File: config.mk
export PLATFORM = asap7
export DESIGN_NAME = uart_cmd_rx
export DESIGN_NICKNAME = d
export VERILOG_FILES = /design/src/rtl/uart_cmd_rx.sv
export SDC_FILE = /design/constraint.sdc
export NUM_CORES = 1
export LEC_CHECK = 0
export BUFFER_PORTS_ARGS = -buffer_cell BUFx2_ASAP7_75t_R
export CAP_MARGIN = 20
export CORE_MARGIN = 0.5
export CORE_UTILIZATION = 55
export CORNER = BC
export DETAILED_ROUTE_END_ITERATION = 10
export PLACE_DENSITY_LB_ADDON = 0.2
export SYNTH_ARGS = -nofsm -noshare
export SYNTH_HDL_FRONTEND = slang
export SYNTH_SLANG_ARGS = --single-unit
File: constraint.sdc
# times in ps, capacitances in fF
create_clock -name CLK -period 670 [get_ports CLK]
set_input_delay 67 -clock CLK [delete_from_list [all_inputs] [get_ports CLK]]
set_output_delay 67 -clock CLK [all_outputs]
set_load 5 [all_outputs]
File: src/rtl/uart_cmd_rx.sv
// uart_cmd_rx: UART receiver, command decoder and pixel-download sequencer.
// Receives 8N1 (optionally with odd/even parity) frames on RX, decodes
// command bytes into video-pipeline selects, and streams downloaded image
// bytes (header: width, height; then width*height pixels) to the frame store.
// Ports:
//   CLK, RST (async, active high), RX (raw serial, idle high)
//   byte_data/byte_valid            last good byte + 1-cycle strobe
//   img_select/res_select/out_select/mon_reset   decoded command selects
//   pix_en/pix_data/pix_valid/pix_done           download stream
//   img_hres/img_vres               downloaded image dimensions
//   frame_err/parity_err/timeout_err             1-cycle error pulses
module uart_cmd_rx #(
  parameter int CLKS_PER_BIT = 868,
  parameter int PARITY       = 0,
  parameter int TIMEOUT_CLKS = 1000000
) (
  input  logic       CLK,
  input  logic       RST,
  input  logic       RX,
  output logic [7:0] byte_data,
  output logic       byte_valid,
  output logic [1:0] img_select,
  output logic [1:0] res_select,
  output logic       out_select,
  output logic       mon_reset,
  output logic       pix_en,
  output logic [7:0] pix_data,
  output logic       pix_valid,
  output logic       pix_done,
  output logic [7:0] img_hres,
  output logic [7:0] img_vres,
  output logic       frame_err,
  output logic       parity_err,
  output logic       timeout_err
);

  localparam int CW = $clog2(CLKS_PER_BIT);
  localparam logic [CW-1:0] HALF_LAST = CW'(CLKS_PER_BIT / 2 - 1);
  localparam logic [CW-1:0] BIT_LAST  = CW'(CLKS_PER_BIT - 1);
  localparam int TW = $clog2(TIMEOUT_CLKS + 1);
  localparam logic [TW-1:0] TO_LAST = TW'(TIMEOUT_CLKS - 1);
  localparam logic PAR_ODD = (PARITY == 1);
  localparam logic PAR_ON  = (PARITY != 0);

  typedef enum logic [2:0] {
    RX_IDLE, RX_START, RX_DATA, RX_PAR, RX_STOP, RX_WAIT
  } rx_state_t;

  typedef enum logic [1:0] {
    D_CMD, D_HDR_H, D_HDR_V, D_PIXEL
  } dec_state_t;

  rx_state_t  rx_state;
  dec_state_t dec_state;

  logic          rx_meta, rx_sync, rx_prev;
  logic [CW-1:0] clk_cnt;
  logic [2:0]    bit_cnt;
  logic [7:0]    shift;
  logic          par_bad;
  logic [TW-1:0] idle_cnt;
  logic [15:0]   remaining;

  // Two-flop synchroniser plus one delayed copy for falling-edge detection.
  always_ff @(posedge CLK or posedge RST) begin
    if (RST) begin
      rx_meta <= 1'b1;
      rx_sync <= 1'b1;
      rx_prev <= 1'b1;
    end else begin
      rx_meta <= RX;
      rx_sync <= rx_meta;
      rx_prev <= rx_sync;
    end
  end

  always_ff @(posedge CLK or posedge RST) begin
    if (RST) begin
      rx_state   <= RX_IDLE;
      clk_cnt    <= '0;
      bit_cnt    <= '0;
      shift      <= '0;
      par_bad    <= 1'b0;
      byte_data  <= '0;
      byte_valid <= 1'b0;
      frame_err  <= 1'b0;
      parity_err <= 1'b0;
    end else begin
      byte_valid <= 1'b0;
      frame_err  <= 1'b0;
      parity_err <= 1'b0;
      case (rx_state)
        RX_IDLE: begin
          clk_cnt <= '0;
          bit_cnt <= '0;
          par_bad <= 1'b0;
          if (rx_prev && !rx_sync) rx_state <= RX_START;
        end
        RX_START: begin
          if (clk_cnt == HALF_LAST) begin
            clk_cnt  <= '0;
            // Line back high at the start midpoint is a glitch, not a frame.
            rx_state <= rx_sync ? RX_IDLE : RX_DATA;
          end else begin
            clk_cnt <= clk_cnt + CW'(1);
          end
        end
        RX_DATA: begin
          if (clk_cnt == BIT_LAST) begin
            clk_cnt <= '0;
            shift   <= {rx_sync, shift[7:1]};
            bit_cnt <= bit_cnt + 3'd1;
            if (bit_cnt == 3'd7) rx_state <= PAR_ON ? RX_PAR : RX_STOP;
          end else begin
            clk_cnt <= clk_cnt + CW'(1);
          end
        end
        RX_PAR: begin
          if (clk_cnt == BIT_LAST) begin
            clk_cnt  <= '0;
            par_bad  <= ((^shift) ^ rx_sync) != PAR_ODD;
            rx_state <= RX_STOP;
          end else begin
            clk_cnt <= clk_cnt + CW'(1);
          end
        end
        RX_STOP: begin
          if (clk_cnt == BIT_LAST) begin
            clk_cnt <= '0;
            if (!rx_sync) begin
              frame_err <= 1'b1;
              rx_state  <= RX_WAIT;
            end else if (par_bad) begin
              parity_err <= 1'b1;
              rx_state   <= RX_IDLE;
            end else begin
              byte_data  <= shift;
              byte_valid <= 1'b1;
              rx_state   <= RX_IDLE;
            end
          end else begin
            clk_cnt <= clk_cnt + CW'(1);
          end
        end
        RX_WAIT: begin
          if (rx_sync) rx_state <= RX_IDLE;
        end
        default: rx_state <= RX_IDLE;
      endcase
    end
  end

  always_ff @(posedge CLK or posedge RST) begin
    if (RST) begin
      dec_state   <= D_CMD;
      idle_cnt    <= '0;
      remaining   <= '0;
      img_select  <= '0;
      res_select  <= '0;
      out_select  <= 1'b0;
      mon_reset   <= 1'b0;
      pix_en      <= 1'b0;
      pix_data    <= '0;
      pix_valid   <= 1'b0;
      pix_done    <= 1'b0;
      img_hres    <= '0;
      img_vres    <= '0;
      timeout_err <= 1'b0;
    end else begin
      pix_valid   <= 1'b0;
      pix_done    <= 1'b0;
      timeout_err <= 1'b0;
      if (dec_state == D_CMD) begin
        // Holding the timer at zero here makes every download start fresh.
        idle_cnt <= '0;
        if (byte_valid) begin
          if (byte_data[7:6] == 2'b00) begin
            img_select <= byte_data[5:4];
            res_select <= byte_data[3:2];
            out_select <= byte_data[1];
            mon_reset  <= byte_data[0];
          end else if (byte_data[7:6] == 2'b01) begin
            dec_state <= D_HDR_H;
            pix_en    <= 1'b1;
          end
        end
      end else if (byte_valid) begin
        idle_cnt <= '0;
        case (dec_state)
          D_HDR_H: begin
            img_hres  <= byte_data;
            dec_state <= D_HDR_V;
          end
          D_HDR_V: begin
            img_vres  <= byte_data;
            remaining <= {8'd0, img_hres} * {8'd0, byte_data};
            if (img_hres == 8'd0 || byte_data == 8'd0) begin
              pix_done  <= 1'b1;
              pix_en    <= 1'b0;
              dec_state <= D_CMD;
            end else begin
              dec_state <= D_PIXEL;
            end
          end
          D_PIXEL: begin
            pix_data  <= byte_data;
            pix_valid <= 1'b1;
            remaining <= remaining - 16'd1;
            if (remaining == 16'd1) begin
              pix_done  <= 1'b1;
              pix_en    <= 1'b0;
              dec_state <= D_CMD;
            end
          end
          default: dec_state <= D_CMD;
        endcase
      end else if (idle_cnt == TO_LAST) begin
        timeout_err <= 1'b1;
        pix_en      <= 1'b0;
        idle_cnt    <= '0;
        dec_state   <= D_CMD;
      end else begin
        idle_cnt <= idle_cnt + TW'(1);
      end
    end
  end

endmodule

; ---- Word-level counts from Yosys, hierarchy flattened
; Index checks and enable logic that the tools add are counted.
[totals]
elab_cells = 149
register_bits = 111
input_bits = 3
[classes]
addsub = 4
n_bitwise = 3
n_mux = 61
mul = 1
n_eq_ne = 27
n_reduce_logical = 27
[op_table]
columns = operator, count
row1 = $mux W20, 3
row2 = $pmux W16 S2, 1
row3 = $mux W1, 30
row4 = $pmux W10 S3, 1
row5 = $mux W3, 9
row6 = $add A20 B1 Y20 const B, 1
row7 = $eq A20 B20 Y1 const B, 1
row8 = $mux W10, 2
row9 = $mux W2, 9
row10 = $ne A2 B2 Y1 const B, 9
row11 = $pmux W3 S6, 1
row12 = $eq A16 B1 Y1 const B, 1
row13 = $logic_not A8 Y1, 2
row14 = $mul A8 B8 Y16, 1
row15 = $sub A16 B1 Y16 const B, 1
row16 = $reduce_and A3 Y1, 5
row17 = $reduce_and A7 Y1, 2
row18 = $add A10 B1 Y10 const B, 1
row19 = $eq A10 B10 Y1 const B, 1
row20 = $eq A10 B9 Y1 const B, 1
row21 = $eq A3 B3 Y1 const B, 3
row22 = $ne A4 B4 Y1 const B, 2
row23 = $reduce_bool A2 Y1, 4
row24 = $reduce_xor A8 Y1, 1
row25 = 22 further kinds, 31

; ---- Logic depth before layout (Yosys ltp)
; Gate-level depths: netlist of run 1.
[depth]
ltp_word = 6
depth_mapped = 19

; ---- Worst setup path after synthesis of run 1
; Ideal clock, no wire load.
[synth_path]
kind = register -> register
from = reg byte_data[3]
to = reg remaining[13]
path_buffers = 1
path_slack_ps = 171.5
arrival_time_ps = 483.7
period_less_slack_ps = 498.5
path_stages_with_launch = 19
setup_time_ps = 14.7
cell_sequence = DFFASRHQNx1 -> BUFx2 -> NOR2x1 -> NAND2x1 -> INVx1 -> FAx1 -> XOR2x2 -> FAx1 -> FAx1 -> FAx1 -> INVx1 -> FAx1 -> MAJx2 -> MAJx2 -> MAJx2 -> MAJx2 -> OA33x2 -> XOR2x2 -> AO21x1
[synth_via]
elab_chain_cells = 2
[synth_rtl]
columns = item, line_no
row1 = start: declaration, 20  ; output logic [7:0] byte_data,
row2 = start signal: assignment, 137  ; byte_data <= shift;
row3 = $mul A8 B8 Y16, 196  ; remaining <= {8'd0, img_hres} * {8'd0, byte_data};
row4 = $pmux W16 S2, 189  ; case (dec_state)
row5 = end signal: assignment, 196
row6 = end signal: assignment, 208  ; remaining <= remaining - 16'd1;
row7 = end: declaration, 62  ; logic [15:0] remaining;
; Every way passes these cells.
; A chain may end at the register's enable or synchronous reset.

; ---- Worst setup path after layout of run 1
[layout_path]
from = reg byte_data[6]
to = reg remaining[13]
; The elaborated chain is that of the path after synthesis.

==> metrics.txt, run 1 <==
status=complete, no violations; Crit path top cell by count=MAJx2; initial core utilization=56.2%; # setup viols final=0; post-synth top area share=37.5%; Worst EP arrival=573 ps; fraction of layout cells with a size suffix above 1=27.2%; clock transition at the registers of the reported paths=28 ps; cts bufs inserted=9; P&R area growth vs syn=9.21%; initial DRC count=~190; synth cell count leaders=INVx1, DFFASRHQNx1, NOR2x1, NAND2x1, OA21x2; wirelength, routed=2010 um; total clock sinks=between 100 and 150; register area=approximately 42 um^2; Syn Inst Count=833; root buffer cell=BUFx4; Hold Path Class=in -> reg; period utilisation layout=79.9%; count of cell types in the netlist=41; Detailed Place HPWL=1480 um; final hold vios=0; vias in the first global route=6715; syn_area_per_cell=0.135 um^2; hold-fix buffers at CTS=0; Worst Tran Pin Value=200 ps; Seq/Total Area, Yosys=37.5%; synth top area cells=DFFASRHQNx1, FAx1, XNOR2x2; crit-path cells=INVx1 > OA211x2 > NOR2x1 > XOR2x2 > FAx1 > INVx1 > FAx1 > INVx1 > FAx1 > MAJx2 > MAJx2 > MAJx2 > MAJx2 > OA33x2 > XOR2x2 > AO21x1; Slew HR=37.5%; CP max FO=18; leak pwr=69.1 nW; ys flop type=DFFASRHQNx1; Adder-Cell Fraction of Synth Area=7.66%; ANT cells=0; GR Util All Layers=11.0%; Die H=roughly 15 um; most common cell in the synthesized netlist=INVx1; Final Max Tran Viols=0; largest family of logic cells by synthesized area=simple AND/OR/NAND/NOR gates; GPL Wtd Cong=approximately 0.57; #FFs+latches synth=111; cell taking the most area after synthesis=DFFASRHQNx1; Placed Instance Area=120 um^2; Clock Latency Late Sink=54 ps; maxcap violations=0; CP max-delay cell=DFFASRHQNx1; first-pass GRT wire length=3270 um; Crit path required time=708 ps; worst clock skew=~5.6 ps; port bufs=between 40 and 50; Final Hold Slack=9.22 ps; post_cts resized=0; grt ovf=0; Mapped Area=112 um^2; post-synthesis xor/xnor area fraction=7.74%; unrepaired setup endpoints after global routing=false; DR pass1 iterations=4; simple-gate portion of the synthesized area=22.4%; worst-case clock buffer depth=2; Post-Route Utilization=around 61%; compound-cell area share of the yosys netlist=16.5%; vias per cell=7.06; Final nets=994; core footprint=199 um^2; Post-Layout Cell Count=1064; Setup CP Type=reg -> reg; slowest stage delay, CP=98 ps; setup_tns=0 ps; DRC=0; post-CTS setup buffers=0; placed cells=1049; Routed WL per cell=1.89 um; FP Rows=52; CTS tree=built; die footprint=about 230 um^2; fmax=1.87 GHz; crit path capture type=flip-flop; synth warn=1; Multi-input gate area=approximately 61 um^2; Fill cells=1109; io pins=48; pin count of the biggest net entering global routing=69; FFs w/ async S/R, synth=100%; chip width=around 15 um; CTS H-Tree Depth=3; Vias=7507; Power Dens Cells=3060 nW/um^2; VDD IR-drop max=1.40 mV; Startpoint Class=flip-flop; minimum clock period=535 ps; Detail Route Antenna Nets=0; post-route cell area=122 um^2
[state kept, by name (all words and copies together) (netlist names), 8 cells and up]
name and cells:
idle_cnt 20, remaining 16, clk_cnt 10, byte_data 8, img_hres 8, img_vres 8, pix_data 8, shift 8
[metrics by stage]
stage	setup WS (ps)	power (mW)
4_1_cts	137	0.376
3_5_place_dp	141	0.240
5_1_grt	119	0.387
3_3_place_gp	147	0.240
6_report	135	0.375
2_1_floorplan	172	0.236
[placed cells by master, fill, tap and decap left out, drive strengths merged, types with 3 or more instances in the layout]
cell	Yosys	routed
OA21	52	52
OAI22	3	3
AND4	24	24
OR2	29	29
NOR2	70	70
INV	127	130
AO21	44	44
AND2	25	25
OR5	4	4
AOI21	21	21
XNOR2	40	40
TIEHI	1	111
AND5	4	4
FA	35	35
OAI21	14	14
OR3	22	22
NAND2	55	55
BUF	48	60
AOI22	4	4
OR4	4	4
MAJ	11	11
AO32	8	8
AND3	39	39
OA211	12	12
DFFASRHQN	111	111
XOR2	14	14
[area by class of cell]
class	instances	area share, %
multi-input combinational	546	49.8
sequential	111	34.4
inverter	127	4.55
tie	111	3.97
timing repair buffer	50	3.16
tap	104	2.48
clock buffer	10	0.893
clock inverter	5	0.822
[logic make-up after synthesis]
logic type                 count (synthesis)
DFF                                      111
xor gates and xnor gates                  54
AOI/OAI and AO/OA                        170
and+or+nand+nor                          276
adders and majority gates                 46
buffers and inverters                    175
other                                      1
[per-layer routing]
metal  GRT usage [%]  wire [um]  vias to the layer above  share of wire (%)
M1                 -          -                     2769                  -
M2              26.6        760                     4294                 38
M3              22.7       1050                      397                 52
M4              2.30        165                       47                8.2
M5              2.00         34                        0                1.7
M6                 0          0                        0                  0
M7                 0          0                        -                  0
[report_power, final]
part | internal [mW] | total, mW | switching, mW | leakage [nW]
sequential | 0.148 | 0.164 | 0.0160 | 11.1
clock | 0.0468 | 0.138 | 0.0916 | 1.31
combinational | 0.0301 | 0.0721 | 0.0420 | 56.7
total | 0.225 | 0.375 | 0.150 | 69.1
[critical path, delay by kind of cell, from the launching register on]
kind,cells,cell delay (ps)
compound gates,3,82
xor+xnor,2,54
fa+ha+maj,7,205
buf+inv,3,67
flops,1,98
simple gates,1,13
[final timing paths]
path                                               start                   endpoint  slack [ps]  cells past startpoint
worst max register to register  byte_data[6]$_DFFE_PP0P_  remaining[13]$_DFFE_PP0P_         135                     16
min in group asynchronous                            RST     clk_cnt[2]$_DFFE_PP0P_          35                      2
worst min-delay path                                  RX          rx_meta$_DFF_PP1_           9                      1
max in group asynchronous                            RST  remaining[14]$_DFFE_PP0P_         504                      3
worst min register to register         rx_meta$_DFF_PP1_          rx_sync$_DFF_PP1_          32                      1
worst max-delay path            byte_data[6]$_DFFE_PP0P_  remaining[13]$_DFFE_PP0P_         135                     16
No activity file was read; power rests on OpenSTA's default activity.
==> run 2: changes to the inputs <==
Clock period 670 ps to 530 ps, I/O delays scaled along.
==> run 2 against run 1 <==
Final cell count up 1.7%; global-route usage up 0.26 points; sequential power up 27%; final area up 1.2%; maximum frequency up 5.2%; clock power up 36%; critical endpoint unchanged.
==> metrics.txt, run 2 (synthesis gave the netlist of run 1 again) <==
Clock Latency Late Sink=54 ps; R2R cell count=17; CTS H-Tree Depth=3; wirelength, routed=2040 um; FF-to-FF End=remaining[13]$_DFFE_PP0P_; clock transition at the registers of the reported paths=26 ps; Die H=between 15 and 20 um; dpl ws=approximately 26 ps; slowest stage delay, CP=63 ps; VDD IR-drop max=about 1.9 mV; GR Util All Layers=11.2%; grt ovf=0; Final Max Tran Viols=0; Clock Power Share=38.5%; fmax=1.97 GHz; minimum clock period=roughly 510 ps; worst-case clock buffer depth=2; Startpoint Class=flip-flop; status=complete, no violations; post_cts resized=0; Worst EP arrival=548 ps; most common cell after layout, fill and taps aside=INVx1; max FFs per register=20; Crit path top cell by count=FAx1; vias per cell=7.04; worst clock skew=~5.3 ps; cts bufs inserted=9; top flop regs=idle_cnt: 20 flops, remaining: 16 flops, clk_cnt: 10 flops; die footprint=233 um^2; root buffer cell=BUFx4; port bufs=47; placed cells=1065; setup ws final=21.3 ps; P&R area growth vs syn=10.5%; first-pass GRT wire length=3350 um; DR pass1 iterations=4; commonest non-fill, non-tap cells in the layout=INVx1, DFFASRHQNx1, TIEHIx1, NOR2x1, NAND2x1; Sequential Power Share=between 40 and 50%; ANT cells=0; leak pwr=71.9 nW; final hold vios=0; Worst Setup EP=remaining[13]$_DFFE_PP0P_; Post-Route Utilization=~62%; GPL Wtd Cong=0.572; io pins=48; # setup viols final=0; Vias=~7600; unrepaired setup endpoints after global routing=false; Detail Route Antenna Nets=0; total clock sinks=111; Setup CP Type=reg -> reg; initial core utilization=56.2%; R2R Path Start=byte_data[3]$_DFFE_PP0P_; Design Power=0.487 mW; switching power=0.196 mW; CTS tree=built; Post-Layout Cell Count=1082; switching share of power=40.2%; DRC=0; period utilisation layout=96.0%; initial DRC count=226; chip width=15.3 um; crit-path cells=NOR2x1 > NAND2x1 > INVx1 > FAx1 > XOR2x2 > FAx1 > FAx1 > FAx1 > INVx1 > FAx1 > MAJx2 > MAJx2 > MAJx2 > MAJx2 > OA33x2 > XOR2x2 > AO21x1; Slew HR=29.4%; fraction of layout cells with a size suffix above 1=28.5%; r2r setup slk=roughly 21 ps; Crit path required time=570 ps; Routed WL per cell=1.89 um; Final nets=1011; Biggest register=idle_cnt; Worst Tran Pin Value=226 ps; Hold Path Class=in -> reg; Combinational Power Share=18.8%; crit path capture type=flip-flop; pin count of the biggest net entering global routing=60; Fill cells=1125; setup_tns=0 ps; Crit path buffers/inverters=2; vias in the first global route=6835; maxcap violations=0; CP max-delay cell=DFFASRHQNx1; core footprint=roughly 200 um^2; Power Dens Cells=3930 nW/um^2; CP top delay family=adder cells; Detailed Place HPWL=1500 um; internal power=0.292 mW; CP Depth=17; CP max FO=6; Setup crit start=byte_data[3]$_DFFE_PP0P_; FP Rows=52
## run 2: power groups by stage
stage | Combinational, mW | Sequential (mW) | Clock [mW]
after floorplan | 0.0961 | 0.202 | 0
after global placement | 0.0901 | 0.213 | 0
after detailed placement | 0.0906 | 0.214 | 0
after CTS | 0.0911 | 0.207 | 0.190
after global routing | 0.0965 | 0.208 | 0.198
final | 0.0917 | 0.208 | 0.188
## run 2: how the worst min path moves through the flow
stage | startpoint | cells past startpoint | slack (ps) | endpoint
finish | RX | 2 | 8 | rx_meta$_DFF_PP1_
global route | RX | 2 | 5 | rx_meta$_DFF_PP1_
CTS | RX | 2 | 7 | rx_meta$_DFF_PP1_
detailed placement | rx_meta$_DFF_PP1_ | 1 | 32 | rx_sync$_DFF_PP1_
global placement | rx_meta$_DFF_PP1_ | 1 | 31 | rx_sync$_DFF_PP1_
floorplan | rx_meta$_DFF_PP1_ | 1 | 31 | rx_sync$_DFF_PP1_
## run 2: area by class of cell
cell class,count,area (um^2),area share (%)
Multi-Input combinational cell,546,60.9,49.2
Sequential cell,111,42.1,34.0
Inverter,127,5.57,4.50
Timing Repair Buffer,67,5.34,4.31
Tie cell,111,4.86,3.92
Tap cell,104,3.03,2.45
Clock buffer,10,1.15,0.930
Clock inverter,6,0.933,0.753
## run 2: metal layers
layer,vias to the layer above,global-route usage (%),wire length [um]
M5,0,2.21,39
M3,392,23.2,1070
M6,0,0,0
M4,48,1.94,153
M1,2803,-,-
M7,-,0,0
M2,4379,27.5,778
## run 2: metrics by stage
| step | cell area (um^2) | hold WS [ps] |
|---|---|---|
| 3_3_place_gp | 122 | 31.1 |
| 5_1_grt | 124 | 5.43 |
| 2_1_floorplan | 117 | 30.8 |
| 6_report | 124 | 7.73 |
| 3_5_place_dp | 122 | 31.8 |
| 4_1_cts | 124 | 7.10 |
## run 2: timing repair
action,in CTS,in global routing
setup buffers,0,0
hold buffers,1,0
endpoints found under the hold margin,1,0
==> run 3: changes to the inputs <==
Settings changed: CORE_MARGIN 0.5 to 1.
Clock period 530 ps to 415 ps, I/O delays scaled along.
==> run 3 against run 2 <==
The run now ends with negative setup slack unresolved; register-to-register slack got worse by 68 ps; via count grew 1.9%; critical path type unchanged; global-route usage fell by 1.1 points; die area is 14% higher; setup slack worse by 68 ps; utilization grew 3.7 points; combinational power up 37%; critical path depth is 1 higher; clock-buffer cell count fell by 1; routed wire length grew 3.8%; maximum frequency grew 10%.
==> metrics.txt, run 3 (synthesis gave the netlist of run 1 again) <==
# setup viols final=7; CTS H-Tree Depth=3; M3 usage=between 20 and 25%; Crit path buffers/inverters=3; Vias=approximately 7800; vias per cell=6.69; crit-path cells=NOR2x1 > NAND2x1 > INVx2 > FAx1 > BUFx3 > XOR2x2 > FAx1 > FAx1 > FAx1 > INVx1 > FAx1 > MAJx2 > MAJx2 > MAJx2 > MAJx2 > OA33x2 > XOR2x2 > AO21x1; top flop regs=idle_cnt: 20 flops, remaining: 16 flops, clk_cnt: 10 flops; switching share of power=40.7%; internal power=0.357 mW; crit path capture type=flip-flop; R2R cell count=18; Hold Startpoint=RX; grt ovf=0; initial core utilization=56.2%; Design Power=around 0.60 mW; pin count of the biggest net entering global routing=62; Clock Power Share=between 30% and 40%; Die H=16.3 um; Final nets=1091; most common cell after layout, fill and taps aside=INVx1; Slew HR=41.7%; Worst EP arrival=500 ps; R2R Path Start=img_hres[0]$_DFFE_PP0P_; worst-case clock buffer depth=2; worst clock skew=7.30 ps; max FFs per register=20; CTS tree=built; Worst Tran Pin Value=187 ps; setup_tns=-221 ps; Startpoint Class=flip-flop; ANT cells=0; switching power=0.245 mW; initial DRC count=280; cts bufs inserted=9; Hold Crit Endpoint=rx_meta$_DFF_PP1_; VDD IR-drop max=3.72 mV; Detailed Place HPWL=roughly 1600 um; final hold vios=0; chip width=16.3 um; Post-Layout Cell Count=1161; Final Hold Slack=9.47 ps; leak pwr=83.4 nW; wirelength, routed=2120 um; CP max-delay cell=DFFASRHQNx1; core footprint=199 um^2; DR pass1 iterations=4; DRC=0; Setup CP Type=reg -> reg; port bufs=47; period utilisation layout=111%; fmax=2.16 GHz; root buffer cell=BUFx4; Setup crit start=img_hres[0]$_DFFE_PP0P_; maxcap violations=0; Post-Route Utilization=roughly 66%; Final Max Tran Viols=0; r2r setup slk=-47 ps; FF-to-FF End=remaining[13]$_DFFE_PP0P_; Combinational Power Share=a little over a fifth; Crit path top cell by count=FAx1; Detail Route Antenna Nets=0; first-pass GRT wire length=about 3500 um; slowest stage delay, CP=52 ps; setup ws final=-47.0 ps; GPL Wtd Cong=between 0.5 and 0.6; FP Rows=52; die footprint=265 um^2; status=finished with violations; Crit path required time=453 ps; GR Util All Layers=roughly 10%; Hold Path Class=in -> reg; fraction of layout cells with a size suffix above 1=34.6%; hold depth=3; busiest grt layer=M2; minimum clock period=462 ps; failing checks=negative setup slack; vias in the first global route=7231; Power Dens Cells=4580 nW/um^2; io pins=48; Sequential Power Share=42.8%; clock transition at the registers of the reported paths=approximately 28 ps; Routed WL per cell=1.83 um; CP top delay family=adder cells; Clock Latency Late Sink=54 ps; P&R area growth vs syn=17.2%; unrepaired setup endpoints after global routing=true; Biggest register=idle_cnt; global routing usage on M4=2.32%; M2 global-route usage=23.0%; CP max FO=3; commonest non-fill, non-tap cells in the layout=INVx1, DFFASRHQNx1, TIEHIx1, BUFx3, NOR2x1; placed cells=1132; total clock sinks=approximately 110
-- run 3: timing repair --
item | CTS | global route
hold endpoints to repair | 1 | 0
setup endpoints to repair | 7 | 8
pin swaps | 30 | 14
setup buffers | 10 | 2
resized for setup | 8 | 0
hold buffers | 2 | 0
-- run 3: layout make-up --
type                    instances  area (um^2)
fillers                      1106         68.1
multi-input cells             546         61.3
flip-flops and latches        111         42.1
repair buffers                147         12.5
inverters                     127         5.60
tie cells                     111         4.86
well taps                     104         3.03
clock inverters                 6         1.08
clock buffers                   9        0.919
-- run 3: power groups by stage --
stage / sequential (mW) / combinational [mW] / clock [mW]
after global placement: 0.265 / 0.124 / 0
after global routing: 0.258 / 0.134 / 0.231
final: 0.257 / 0.126 / 0.218
after floorplan: 0.258 / 0.123 / 0
after CTS: 0.257 / 0.125 / 0.220
after detailed placement: 0.265 / 0.125 / 0
-- run 3: tightest hold or removal path, delay by kind of cell --
family | cells | cell delay (ps)
buffers and inverters | 3 | 35
-- run 3: per-stage QoR --
step	setup WS, ps	instance area (um^2)
2_1_floorplan	-57.6	117
3_3_place_gp	-36.5	128
3_5_place_dp	-44.5	128
4_1_cts	-43.5	131
5_1_grt	-63.2	131
6_report	-47.0	131
-- run 3: worst max path at each step --
stage                                           end  slack, ps  cells after the start
after detailed placement  remaining[13]$_DFFE_PP0P_        -44                     17
final                     remaining[13]$_DFFE_PP0P_        -47                     18
after CTS                 remaining[13]$_DFFE_PP0P_        -44                     18
after floorplan           remaining[13]$_DFFE_PP0P_        -58                     18
after global routing      remaining[13]$_DFFE_PP0P_        -63                     18
after global placement    remaining[13]$_DFFE_PP0P_        -36                     18
-- run 3: metal layers --
layer  up-vias  wire, um
M7           -         0
M3         358      1170
M6           0         0
M1        2962         -
M4          44       171
M2        4406       749
M5           0        35
